### config.mk
export PLATFORM = asap7
export DESIGN_NAME = pc_gen_flat
export DESIGN_NICKNAME = d
export VERILOG_FILES = /design/src/rtl/pc_gen_if.sv /design/src/rtl/pc_gen.sv /design/src/flat_wrapper.sv
export SDC_FILE = /design/constraint.sdc
export NUM_CORES = 1
export LEC_CHECK = 0
export ABC_AREA = 1
export BUFFER_PORTS_ARGS = -buffer_cell BUFx2_ASAP7_75t_R
export CAP_MARGIN = 5
export CORE_MARGIN = 2
export CORE_UTILIZATION = 30
export CORNER = BC
export DETAILED_ROUTE_END_ITERATION = 8
export GPL_TIMING_DRIVEN = 0
export PLACE_DENSITY = 0.6
export SLEW_MARGIN = 25
export SYNTH_ARGS = -nofsm -noshare
export SYNTH_HDL_FRONTEND = slang
export SYNTH_SLANG_ARGS = --single-unit
### constraint.sdc
# times in ps, capacitances in fF
create_clock -name clk -period 250 [get_ports clk]
set_input_delay 25 -clock clk [delete_from_list [all_inputs] [get_ports clk]]
set_output_delay 25 -clock clk [all_outputs]
set_load 10 [all_outputs]
### src/rtl/pc_gen_if.sv
// Fetch-side bundle for pc_gen: control/redirect inputs in, registered PC and RAS occupancy out.
// The master drives the controls; the slave (pc_gen) owns pc_out and ras_count.
interface pc_gen_if #(
    parameter int XLEN      = 32,
    parameter int RAS_DEPTH = 4
);
    localparam int CW = $clog2(RAS_DEPTH + 1);

    logic            stall;
    logic            trap;
    logic [XLEN-1:0] trap_vec;
    logic            redirect;
    logic [XLEN-1:0] redirect_pc;
    logic            is_compressed;
    logic            fetch_call;
    logic            fetch_ret;
    logic [XLEN-1:0] pc_out;
    logic [CW-1:0]   ras_count;

    modport master (
        output stall, trap, trap_vec, redirect, redirect_pc,
        output is_compressed, fetch_call, fetch_ret,
        input  pc_out, ras_count
    );

    modport slave (
        input  stall, trap, trap_vec, redirect, redirect_pc,
        input  is_compressed, fetch_call, fetch_ret,
        output pc_out, ras_count
    );
endinterface

### src/rtl/pc_gen.sv
// Fetch program-counter generator: +2/+4 sequential advance, trap/redirect override, optional
// return-address stack enabled by defining PC_RAS_EN (default build has no RAS, ras_count tied to 0).
module pc_gen #(
    parameter int              XLEN      = 32,
    parameter logic [XLEN-1:0] RESET_VEC = '0,
    parameter int              RAS_DEPTH = 4
) (
    input logic     clk,
    input logic     rst,
    pc_gen_if.slave bus
);
    localparam int CW = $clog2(RAS_DEPTH + 1);

    logic [XLEN-1:0] pc_q, pc_d;
    logic [XLEN-1:0] step;
    logic [XLEN-1:0] seq_pc;

    assign step   = bus.is_compressed ? XLEN'(2) : XLEN'(4);
    assign seq_pc = pc_q + step;

`ifdef PC_RAS_EN
    localparam int PW = $clog2(RAS_DEPTH);

    logic [XLEN-1:0] ras_q [RAS_DEPTH];
    logic [XLEN-1:0] ras_d [RAS_DEPTH];
    logic [PW-1:0]   ptr_q, ptr_d, ptr_inc, ptr_dec;
    logic [CW-1:0]   cnt_q, cnt_d;
    logic            has_entry;

    // Explicit wrap so non-power-of-two depths stay inside the array.
    assign ptr_inc   = (ptr_q == PW'(RAS_DEPTH - 1)) ? '0 : ptr_q + 1'b1;
    assign ptr_dec   = (ptr_q == '0) ? PW'(RAS_DEPTH - 1) : ptr_q - 1'b1;
    assign has_entry = (cnt_q != '0);

    always_comb begin
        pc_d  = pc_q;
        ras_d = ras_q;
        ptr_d = ptr_q;
        cnt_d = cnt_q;
        if (bus.trap) begin
            pc_d = {bus.trap_vec[XLEN-1:1], 1'b0};
        end else if (bus.redirect) begin
            pc_d = {bus.redirect_pc[XLEN-1:1], 1'b0};
        end else if (!bus.stall) begin
            pc_d = seq_pc;
            if (bus.fetch_call && bus.fetch_ret && has_entry) begin
                // Co-routine swap: jump to the saved address and replace it with our own.
                pc_d         = ras_q[ptr_q];
                ras_d[ptr_q] = seq_pc;
            end else if (bus.fetch_call) begin
                ras_d[ptr_inc] = seq_pc;
                ptr_d          = ptr_inc;
                if (cnt_q != CW'(RAS_DEPTH)) cnt_d = cnt_q + 1'b1;
            end else if (bus.fetch_ret && has_entry) begin
                pc_d  = ras_q[ptr_q];
                ptr_d = ptr_dec;
                cnt_d = cnt_q - 1'b1;
            end
        end
    end

    always_ff @(posedge clk) begin
        if (rst) begin
            pc_q  <= RESET_VEC;
            ptr_q <= '0;
            cnt_q <= '0;
        end else begin
            pc_q  <= pc_d;
            ptr_q <= ptr_d;
            cnt_q <= cnt_d;
        end
    end

    // Stack contents survive reset; only the occupancy is cleared.
    always_ff @(posedge clk) begin
        if (!rst) ras_q <= ras_d;
    end

    assign bus.ras_count = cnt_q;
`else
    logic unused_ras_inputs;
    assign unused_ras_inputs = bus.fetch_call ^ bus.fetch_ret;

    always_comb begin
        pc_d = pc_q;
        if (bus.trap) begin
            pc_d = {bus.trap_vec[XLEN-1:1], 1'b0};
        end else if (bus.redirect) begin
            pc_d = {bus.redirect_pc[XLEN-1:1], 1'b0};
        end else if (!bus.stall) begin
            pc_d = seq_pc;
        end
    end

    always_ff @(posedge clk) begin
        if (rst) pc_q <= RESET_VEC;
        else     pc_q <= pc_d;
    end

    assign bus.ras_count = '0;
`endif

    assign bus.pc_out = pc_q;
endmodule
### src/flat_wrapper.sv
// flat-port wrapper written by rule: the top's interface ports become plain ports
module pc_gen_flat 
#(
    parameter int              XLEN      = 32,
    parameter logic [XLEN-1:0] RESET_VEC = '0,
    parameter int              RAS_DEPTH = 4
)
  (clk, rst, bus_stall, bus_trap, bus_trap_vec, bus_redirect, bus_redirect_pc, bus_is_compressed, bus_fetch_call, bus_fetch_ret, bus_pc_out, bus_ras_count);
  pc_gen_if #(.XLEN(XLEN), .RAS_DEPTH(RAS_DEPTH)) bus_i ();
  input logic clk;
  input logic rst;
  input wire logic [$bits(bus_i.stall)-1:0] bus_stall;
  input wire logic [$bits(bus_i.trap)-1:0] bus_trap;
  input wire logic [$bits(bus_i.trap_vec)-1:0] bus_trap_vec;
  input wire logic [$bits(bus_i.redirect)-1:0] bus_redirect;
  input wire logic [$bits(bus_i.redirect_pc)-1:0] bus_redirect_pc;
  input wire logic [$bits(bus_i.is_compressed)-1:0] bus_is_compressed;
  input wire logic [$bits(bus_i.fetch_call)-1:0] bus_fetch_call;
  input wire logic [$bits(bus_i.fetch_ret)-1:0] bus_fetch_ret;
  output wire logic [$bits(bus_i.pc_out)-1:0] bus_pc_out;
  output wire logic [$bits(bus_i.ras_count)-1:0] bus_ras_count;
  assign bus_i.stall = bus_stall;
  assign bus_i.trap = bus_trap;
  assign bus_i.trap_vec = bus_trap_vec;
  assign bus_i.redirect = bus_redirect;
  assign bus_i.redirect_pc = bus_redirect_pc;
  assign bus_i.is_compressed = bus_is_compressed;
  assign bus_i.fetch_call = bus_fetch_call;
  assign bus_i.fetch_ret = bus_fetch_ret;
  assign bus_pc_out = bus_i.pc_out;
  assign bus_ras_count = bus_i.ras_count;
  pc_gen #(.XLEN(XLEN), .RESET_VEC(RESET_VEC), .RAS_DEPTH(RAS_DEPTH)) u_core (.clk(clk), .rst(rst), .bus(bus_i));
endmodule
==> flow_summary.json, run 1 <==
{
  "status": "finished, final reports clean",
  "finalHoldViolations": 0,
  "crit_path_end_kind": "flop",
  "p_leak_nw": 30.64,
  "critPathMaxStageDelay_ps": 52,
  "grt_overflow": 0,
  "ys_seq_area_share_pct": 19.80,
  "netlist_instances": 415,
  "num_rows": 45,
  "largest_reg_flops": 31,
  "die_h_microns": 16.34,
  "areaGrowthSynthToFinish_pct": 26.29,
  "cts-root-buf": "BUFx4",
  "cts_tree": "done",
  "skew_ps": 3.145,
  "vias_per_cell": 6.340,
  "dr.first_iter.drc_count": 41,
  "dr.pass1.iters": 4,
  "cp_cell_sequence": "AOI21x1, NAND3x2, INVx4, NAND2x2, INVx5, NAND2x2, INVx2, OAI21x1, NAND2x1, AOI21x1",
  "relSlewSlack_pct": 81.03,
  "synthArstFlopShare_pct": 0,
  "start_kind": "flop",
  "synth_most_common_cell": "AOI21x1",
  "clock_tree.buffer_depth": 2,
  "worst_slew_pin_slew_ps": 60.70,
  "worst_slack_ps": 29.91,
  "fin_hold_ws_ps": 5.681,
  "path_max_fanout": 6,
  "route.vias.total": 3994,
  "drv_cap": 0,
  "yosysTopAreaCell": "DFFHQNx1",
  "grt_pass1_vias": 3925,
  "clk_pin_slew_ps": 18,
  "yosys_warnings": 1,
  "slew_viol_final": 0,
  "netlist_area_sq_um": 45.65,
  "drc": 0,
  "worstSkewPairLatency_ps": 43,
  "die_x_microns": 16.34,
  "hp-class": "in2reg",
  "port_buffers": 96,
  "final_nets": 611,
  "grt_first_pass_wirelength_microns": 2097,
  "syn_area_per_cell_sq_um": 0.1100,
  "numCtsBuffers": 5,
  "cts_resized": 0,
  "clock-sinks": 31,
  "gp_congestion": 0.5807,
  "cts_max_level": 2,
  "dominantRegCellSynth": "DFFHQNx1",
  "worstPathRequired_ps": 282,
  "netlist.area_leader.share_pct": 19.80,
  "path_buf_inv": 3,
  "dpl_worst_slack_ps": 30.12,
  "pwr_density_cell_nw_per_um2": 11380,
  "use_m2_pct": 12.44,
  "synth_seq_cells": 31,
  "cpMaxStageDelayCell": "DFFHQNx1",
  "post-route-period-util_pct": 88.04,
  "vdd_drop_max_mv": 2.738,
  "dp.final_hpwl_microns": 1168,
  "finalPower_uw": 655.9,
  "io_pins": 107,
  "synth.area.top_cells": "DFFHQNx1 20%, AOI21x1 16%, NAND2x1 10%",
  "busiest_layer": "M3",
  "path_delay_family": "simple AND/OR/NAND/NOR gates",
  "timing.final.crit_period_ps": 220.1,
  "core-area_sq_um": 148.9,
  "grtUsagem3_pct": 12.76,
  "grt_max_degree": 11,
  "die_area_sq_um": 266.8,
  "drive_above_1_share_pct": 38.33,
  "start_util_pct": 30.65,
  "setup_tns_ps": 0,
  "wl_per_cell_microns": 2.224,
  "post-route-util_pct": 38.71,
  "yosysUniqueCellTypes": 34,
  "routed_wl_microns": 1401,
  "rsz0062_at_grt": "no",
  "worstPathArrival_ps": 252,
  "worst-setup-path-type": "reg2reg",
  "ant_nets": 0,
  "grt_use_m4_pct": 3.210,
  "fmax_mhz": 4544,
  "post_cts.repair.setup_buffers": 0,
  "grtUsageTotal_pct": 6.336,
  "num_antenna_cells": 0,
  "synthTopCellsByCount": "64 x AOI21x1, 52 x NAND2x1, 49 x NOR2x1",
  "finalSetupViolCount": 0,
  "hold_buffers": 18
}
-- final cells by class --
cell class	count	area (sq um)
fill	816	91.29
tie	4	0.1750
sequential	31	9.040
inverter	54	2.566
buffer	28	2.231
multi-input combinational	301	31.77
clock inverter	1	0.07290
clock buffer	7	0.8602
tap	90	2.624
timing repair buffer	114	8.311
-- routing by layer --
metal / vias to the layer above / part of all wire (%) / wire, microns
M1: 1596 / - / -
M2: 2120 / 37 / 517
M3: 222 / 47 / 658
M4: 56 / 10 / 140
M5: 0 / 6.0 / 84
M6: 0 / 0 / 0
M7: - / 0 / 0
-- layout by cell type, fill, tap and decap left out, types with 2 or more instances in the layout --
cell type  instances
BUFx2            137
AOI21x1           64
NAND2x1           52
NOR2x1            49
INVx1             46
OAI21x1           34
AO21x1            31
DFFHQNx1          31
OA21x2            24
AND2x2             9
XOR2x2             8
AND3x1             6
INVx2              5
NAND3x1            5
BUFx4              5
TIELOx1            4
NOR2x2             3
BUFx3              2
NAND2x2            2
BUFx5              2
INVx3              2
OAI22x1            2
AOI221x1           2
AOI211x1           2
-- cells by family after synthesis --
kind of cell           Yosys count  share of synthesized area [%]
AND/OR/NAND/NOR                131                          27.24
XOR/XNOR                         8                          2.811
buffers and inverters           82                          10.51
flip-flops                      31                          19.80
other                            1                        0.09582
AO/OA/AOI/OAI                  162                          39.54
-- power breakdown --
| group | switching [mW] | internal [mW] |
|---|---|---|
| registers | 0.0213 | 0.204 |
| clock network | 0.0763 | 0.0864 |
| logic | 0.168 | 0.100 |
-- tightest hold or removal path, delay by kind of cell --
family                 cells  cell delay [ps]
and+or+nand+nor            1                7
AOI/OAI and AO/OA          2               18
buffers and inverters      1               11
-- stage by stage --
| step | std cells | area (sq um) |
|---|---|---|
| 5_1_grt | 630 | 57.65 |
| 4_1_cts | 630 | 57.65 |
| 3_5_place_dp | 604 | 55.40 |
| 2_1_floorplan | 418 | 45.78 |
| 6_report | 630 | 57.65 |
| 3_3_place_gp | 604 | 55.40 |
-- final timing paths --
check	slack (ps)	from	cells past startpoint	to
worst max-delay path	30	u_core.bus.pc_out[1]	10	u_core.bus.pc_out[30]
worst min-delay path	6	bus_trap_vec[5]	4	u_core.bus.pc_out[5]
worst max register to register	30	u_core.bus.pc_out[1]	10	u_core.bus.pc_out[30]
worst min register to register	45	u_core.bus.pc_out[3]	1	u_core.bus.pc_out[3]
No activity file was read; power rests on OpenSTA's default activity.
==> inputs of run 2 (changes only) <==
--- a/config.mk
+++ b/config.mk
@@ -10,3 +10,3 @@
 export CAP_MARGIN = 5
-export CORE_MARGIN = 2
+export CORE_MARGIN = 1
 export CORE_UTILIZATION = 30
@@ -16,3 +16,3 @@
 export PLACE_DENSITY = 0.6
-export SLEW_MARGIN = 25
+export SLEW_MARGIN = 40
 export SYNTH_ARGS = -nofsm -noshare
==> constraint.sdc (replaced) <==
# times in ps, capacitances in fF
create_clock -name clk -period 250 [get_ports clk]
set_input_delay 0 -clock clk [delete_from_list [all_inputs] [get_ports clk]]
set_output_delay 0 -clock clk [all_outputs]
set_load 10 [all_outputs]
==> flow_summary.json, run 2 (synthesized netlist as in run 1, its figures left out) <==
{
  "core-area_sq_um": 148.9,
  "path_max_fanout": 6,
  "fin_hold_ws_ps": -1.955,
  "die_h_microns": 14.34,
  "skew_ps": 2.667,
  "areaGrowthSynthToFinish_pct": 43.05,
  "critPathMaxStageDelay_ps": 52,
  "final_common_cell": "BUFx2",
  "drive_above_1_share_pct": 48.37,
  "grt_first_pass_wirelength_microns": 2155,
  "fmax_mhz": 4193,
  "routed_wl_microns": 1372,
  "worstPathRequired_ps": 284,
  "intPower_uw": 425.1,
  "route.vias.total": 4469,
  "vias_per_cell": 6.080,
  "dpl_cell_area_sq_um": 55.40,
  "finalPower_uw": 695.9,
  "violations": "negative hold slack",
  "start_util_pct": 30.65,
  "clock_tree.buffer_depth": 2,
  "worstPathArrival_ps": 273,
  "path_delay_family": "simple AND/OR/NAND/NOR gates",
  "dr.first_iter.drc_count": 46,
  "relSlewSlack_pct": 81.47,
  "gp_congestion": 0.5963,
  "grtUsageTotal_pct": 8.138,
  "final_cell_mix": "243 x BUFx2, 64 x AOI21x1, 52 x NAND2x1",
  "dp_cells": 604,
  "post-route-util_pct": 43.85,
  "hp-class": "in2reg",
  "num_rows": 45,
  "cts-root-buf": "BUFx4",
  "grt_pass1_vias": 4611,
  "post-route-period-util_pct": 95.40,
  "ant_nets": 0,
  "crit_path_end_kind": "flop",
  "timing.final.crit_period_ps": 238.5,
  "grt_max_degree": 11,
  "worst_slew_pin_slew_ps": 59.29,
  "start_kind": "flop",
  "cpMaxStageDelayCell": "DFFHQNx1",
  "drc": 0,
  "p_comb_share_pct": 45.4,
  "stdcell_area_sq_um": 65.30,
  "final_nets": 717,
  "worst_slack_ps": 11.50,
  "finalSetupViolCount": 0,
  "vdd_drop_max_mv": 2.607,
  "cts_max_level": 2,
  "slew_viol_final": 0,
  "die_area_sq_um": 205.5,
  "numCtsBuffers": 5,
  "path_buf_inv": 5,
  "finalNonFillerCells": 735,
  "drt-m2-wl_microns": 520,
  "worstSkewPairLatency_ps": 42,
  "pwr_density_cell_nw_per_um2": 10660,
  "status": "finished, violations left",
  "wl_per_cell_microns": 1.867,
  "wl_m3_microns": 695,
  "drv_cap": 0,
  "cts_tree": "done",
  "dpl_worst_slack_ps": 30.01,
  "post_cts.repair.setup_buffers": 0,
  "worst-setup-path-type": "reg2reg",
  "port_buffers": 96,
  "clk_pin_slew_ps": 16,
  "switching_share_pct": 38.90,
  "highest_layer": "M5",
  "finalHoldViolations": 2,
  "die_x_microns": 14.34,
  "clkPwrFrac_pct": 22.1,
  "cp_cell_sequence": "AOI21x1, NAND3x2, INVx4, NAND2x2, INVx5, NAND2x2, INVx2, OAI21x1, NAND2x1, BUFx2, AOI21x1, BUFx2",
  "io_pins": 107,
  "num_antenna_cells": 0,
  "clock-sinks": 31,
  "rsz0062_at_grt": "no",
  "dr.pass1.iters": 3,
  "setup_tns_ps": 0,
  "switching_power_uw": 270.7,
  "wl_m4_microns": 103,
  "p_leak_nw": 35.44,
  "p_seq_share_pct": 32.5,
  "largest_reg_flops": 31,
  "dp.final_hpwl_microns": 1065,
  "grt_overflow": 0
}
[run 2: layout make-up]
class	count	area, sq um
inverters	54	2.566
flip-flops and latches	31	9.040
fillers	861	83.63
repair buffers	220	16.04
clock buffers	7	0.8602
plain buffers	28	2.231
tie cells	4	0.1750
well taps	90	2.624
multi-input cells	301	31.77
[run 2: worst register-to-register path, delay by kind of cell (launching register included)]
kind	cells	stage delay (ps)
simple gates	4	71
flops	1	52
compound gates	3	46
buf+inv	5	61
[run 2: path summary, 6_finish.rpt]
path	from	to	slack, ps	cells past startpoint
max	u_core.bus.pc_out[1]	u_core.bus.pc_out[30]	11	12
min	bus_redirect_pc[13]	u_core.bus.pc_out[13]	-2	5
max reg2reg	u_core.bus.pc_out[1]	u_core.bus.pc_out[30]	11	12
min reg2reg	u_core.bus.pc_out[11]	u_core.bus.pc_out[11]	55	2
[run 2: power groups by stage]
stage	Combinational [mW]	Sequential (mW)	Clock [mW]
6_report	0.316	0.226	0.154
5_1_grt	0.328	0.227	0.160
4_1_cts	0.315	0.226	0.155
3_5_place_dp	0.262	0.232	0
3_3_place_gp	0.260	0.232	0
2_1_floorplan	0.202	0.229	0
[run 2: repair_timing]
| action | 4_1_cts | 5_1_grt |
|---|---|---|
| gates resized for setup | 0 | 0 |
| setup endpoints to repair | 0 | 1 |
| hold endpoints to repair | 31 | 1 |
| hold buffers | 123 | 1 |
[run 2: metal layers]
layer	track usage, %	vias to the layer above
M2	16.77	2369
M3	17.83	232
M7	0	-
M4	2.493	61
M6	0	0
M1	-	1807
M5	2.063	0
==> inputs of run 3 (changes only) <==
- CORE_UTILIZATION: 30 -> 40
- PLACE_DENSITY: 0.6 -> 0.73
==> flow_summary.json, run 3 (synthesized netlist as in run 1, its figures left out) <==
{
  "status": "finished, violations left",
  "violations": "negative hold slack",
  "drc": 0,
  "port_buffers": 96,
  "setup_tns_ps": 0,
  "worstSkewPairLatency_ps": 42,
  "fin_hold_ws_ps": -0.7953,
  "grt_first_pass_wirelength_microns": 2038,
  "slew_viol_final": 0,
  "die_area_sq_um": 160.8,
  "grt_overflow": 0,
  "drv_cap": 0,
  "num_antenna_cells": 0,
  "wl_per_cell_microns": 1.754,
  "hp-class": "in2reg",
  "dr.first_iter.drc_count": 53,
  "io_pins": 107,
  "start_util_pct": 40.75,
  "finalHoldViolations": 2,
  "drive_above_1_share_pct": 48.45,
  "final_common_cell": "BUFx2",
  "dp.final_hpwl_microns": 988.2,
  "skew_ps": 2.652,
  "die_h_microns": 12.68,
  "dr.pass1.iters": 4,
  "numCtsBuffers": 5,
  "grtUsageTotal_pct": 9.626,
  "post-route-period-util_pct": 95.57,
  "timing.final.crit_period_ps": 238.9,
  "finalPower_uw": 695.7,
  "clock_tree.buffer_depth": 2,
  "r2r-start": "u_core.bus.pc_out[1]",
  "min-delay-start": "bus_redirect_pc[29]",
  "core-area_sq_um": 112.0,
  "clock-sinks": 31,
  "areaGrowthSynthToFinish_pct": 42.45,
  "vias_per_cell": 6.244,
  "worstPathArrival_ps": 274,
  "worst-setup-path-type": "reg2reg",
  "routed_wl_microns": 1270,
  "cts-root-buf": "BUFx4",
  "vdd_drop_max_mv": 3.770,
  "path_max_fanout": 6,
  "finalSetupViolCount": 0,
  "rsz0062_at_grt": "no",
  "final_cell_mix": "244 x BUFx2, 64 x AOI21x1, 52 x NAND2x1",
  "num_rows": 39,
  "pwr_density_cell_nw_per_um2": 10700,
  "start_kind": "flop",
  "grt_pass1_vias": 4506,
  "ant_nets": 0,
  "gp_congestion": 0.5837,
  "grt_max_degree": 11,
  "cts_tree": "done",
  "worst_slew_pin_slew_ps": 59.93,
  "cts_max_level": 2,
  "relSlewSlack_pct": 81.27,
  "final_nets": 718,
  "worstPathRequired_ps": 285,
  "crit_path_end_kind": "flop",
  "clk_pin_slew_ps": 17,
  "crit_path_start": "u_core.bus.pc_out[1]",
  "fmax_mhz": 4185,
  "p_leak_nw": 35.48,
  "largest_reg_flops": 31,
  "die_x_microns": 12.68,
  "post_cts.repair.setup_buffers": 0,
  "route.vias.total": 4521
}
-- run 3: final cells by class --
| cell class | instances | area, sq um |
|---|---|---|
| inverters | 54 | 2.566 |
| flip-flops and latches | 31 | 9.040 |
| well taps | 78 | 2.274 |
| multi-input cells | 301 | 31.77 |
| plain buffers | 28 | 2.231 |
| repair buffers | 221 | 16.11 |
| fillers | 627 | 46.99 |
| tie cells | 4 | 0.1750 |
| clock buffers | 7 | 0.8602 |
-- run 3: worst paths after layout --
check | slack, ps | cells after the start | endpoint
worst max register to register | 11 | 12 | u_core.bus.pc_out[30]
worst max-delay path | 11 | 12 | u_core.bus.pc_out[30]
worst min register to register | 55 | 2 | u_core.bus.pc_out[11]
worst min-delay path | -0.8 | 5 | u_core.bus.pc_out[29]
-- run 3: through the flow --
stage          util, %  hold slack, ps  instances  worst slack [ps]  area [sq um]
3_3_place_gp     49.15           17.56        592             32.31         55.05
2_1_floorplan        -           4.183        418             42.81         45.78
3_5_place_dp     49.15           17.48        592             31.11         55.05
6_report         58.05         -0.7953        724             11.08         65.03
4_1_cts          57.79          -4.153        720             10.84         64.74
5_1_grt          58.05          0.8297        724             4.017         65.03
-- run 3: where the power goes --
| group | switching, mW | internal (mW) | total [mW] |
|---|---|---|---|
| logic | 0.178 | 0.137 | 0.315 |
| registers | 0.0217 | 0.204 | 0.226 |
| clock network | 0.0701 | 0.0843 | 0.154 |
| total | 0.270 | 0.425 | 0.696 |
-- run 3: repair_timing --
item                                    CTS  global route
hold buffers                            121             4
gates resized for setup                   0             0
hold endpoints to repair                 31             4
endpoints found under the setup margin    0             1
-- run 3: worst max-delay path: stages (launching register included) --
cell,delay (ps)
DFFHQNx1,51
AOI21x1,28
NAND3x2,28
INVx4,11
NAND2x2,21
INVx5,12
NAND2x2,15
INVx2,7
OAI21x1,10
NAND2x1,7
BUFx2,14
AOI21x1,8
BUFx2,15
-- run 3: per-layer routing --
metal	up-vias	wire length [microns]	GRT usage, %
M3	281	657	21.61
M5	0	46	2.307
M7	-	0	0
M1	1810	-	-
M6	0	0	0
M4	69	108	2.601
M2	2361	458	19.76
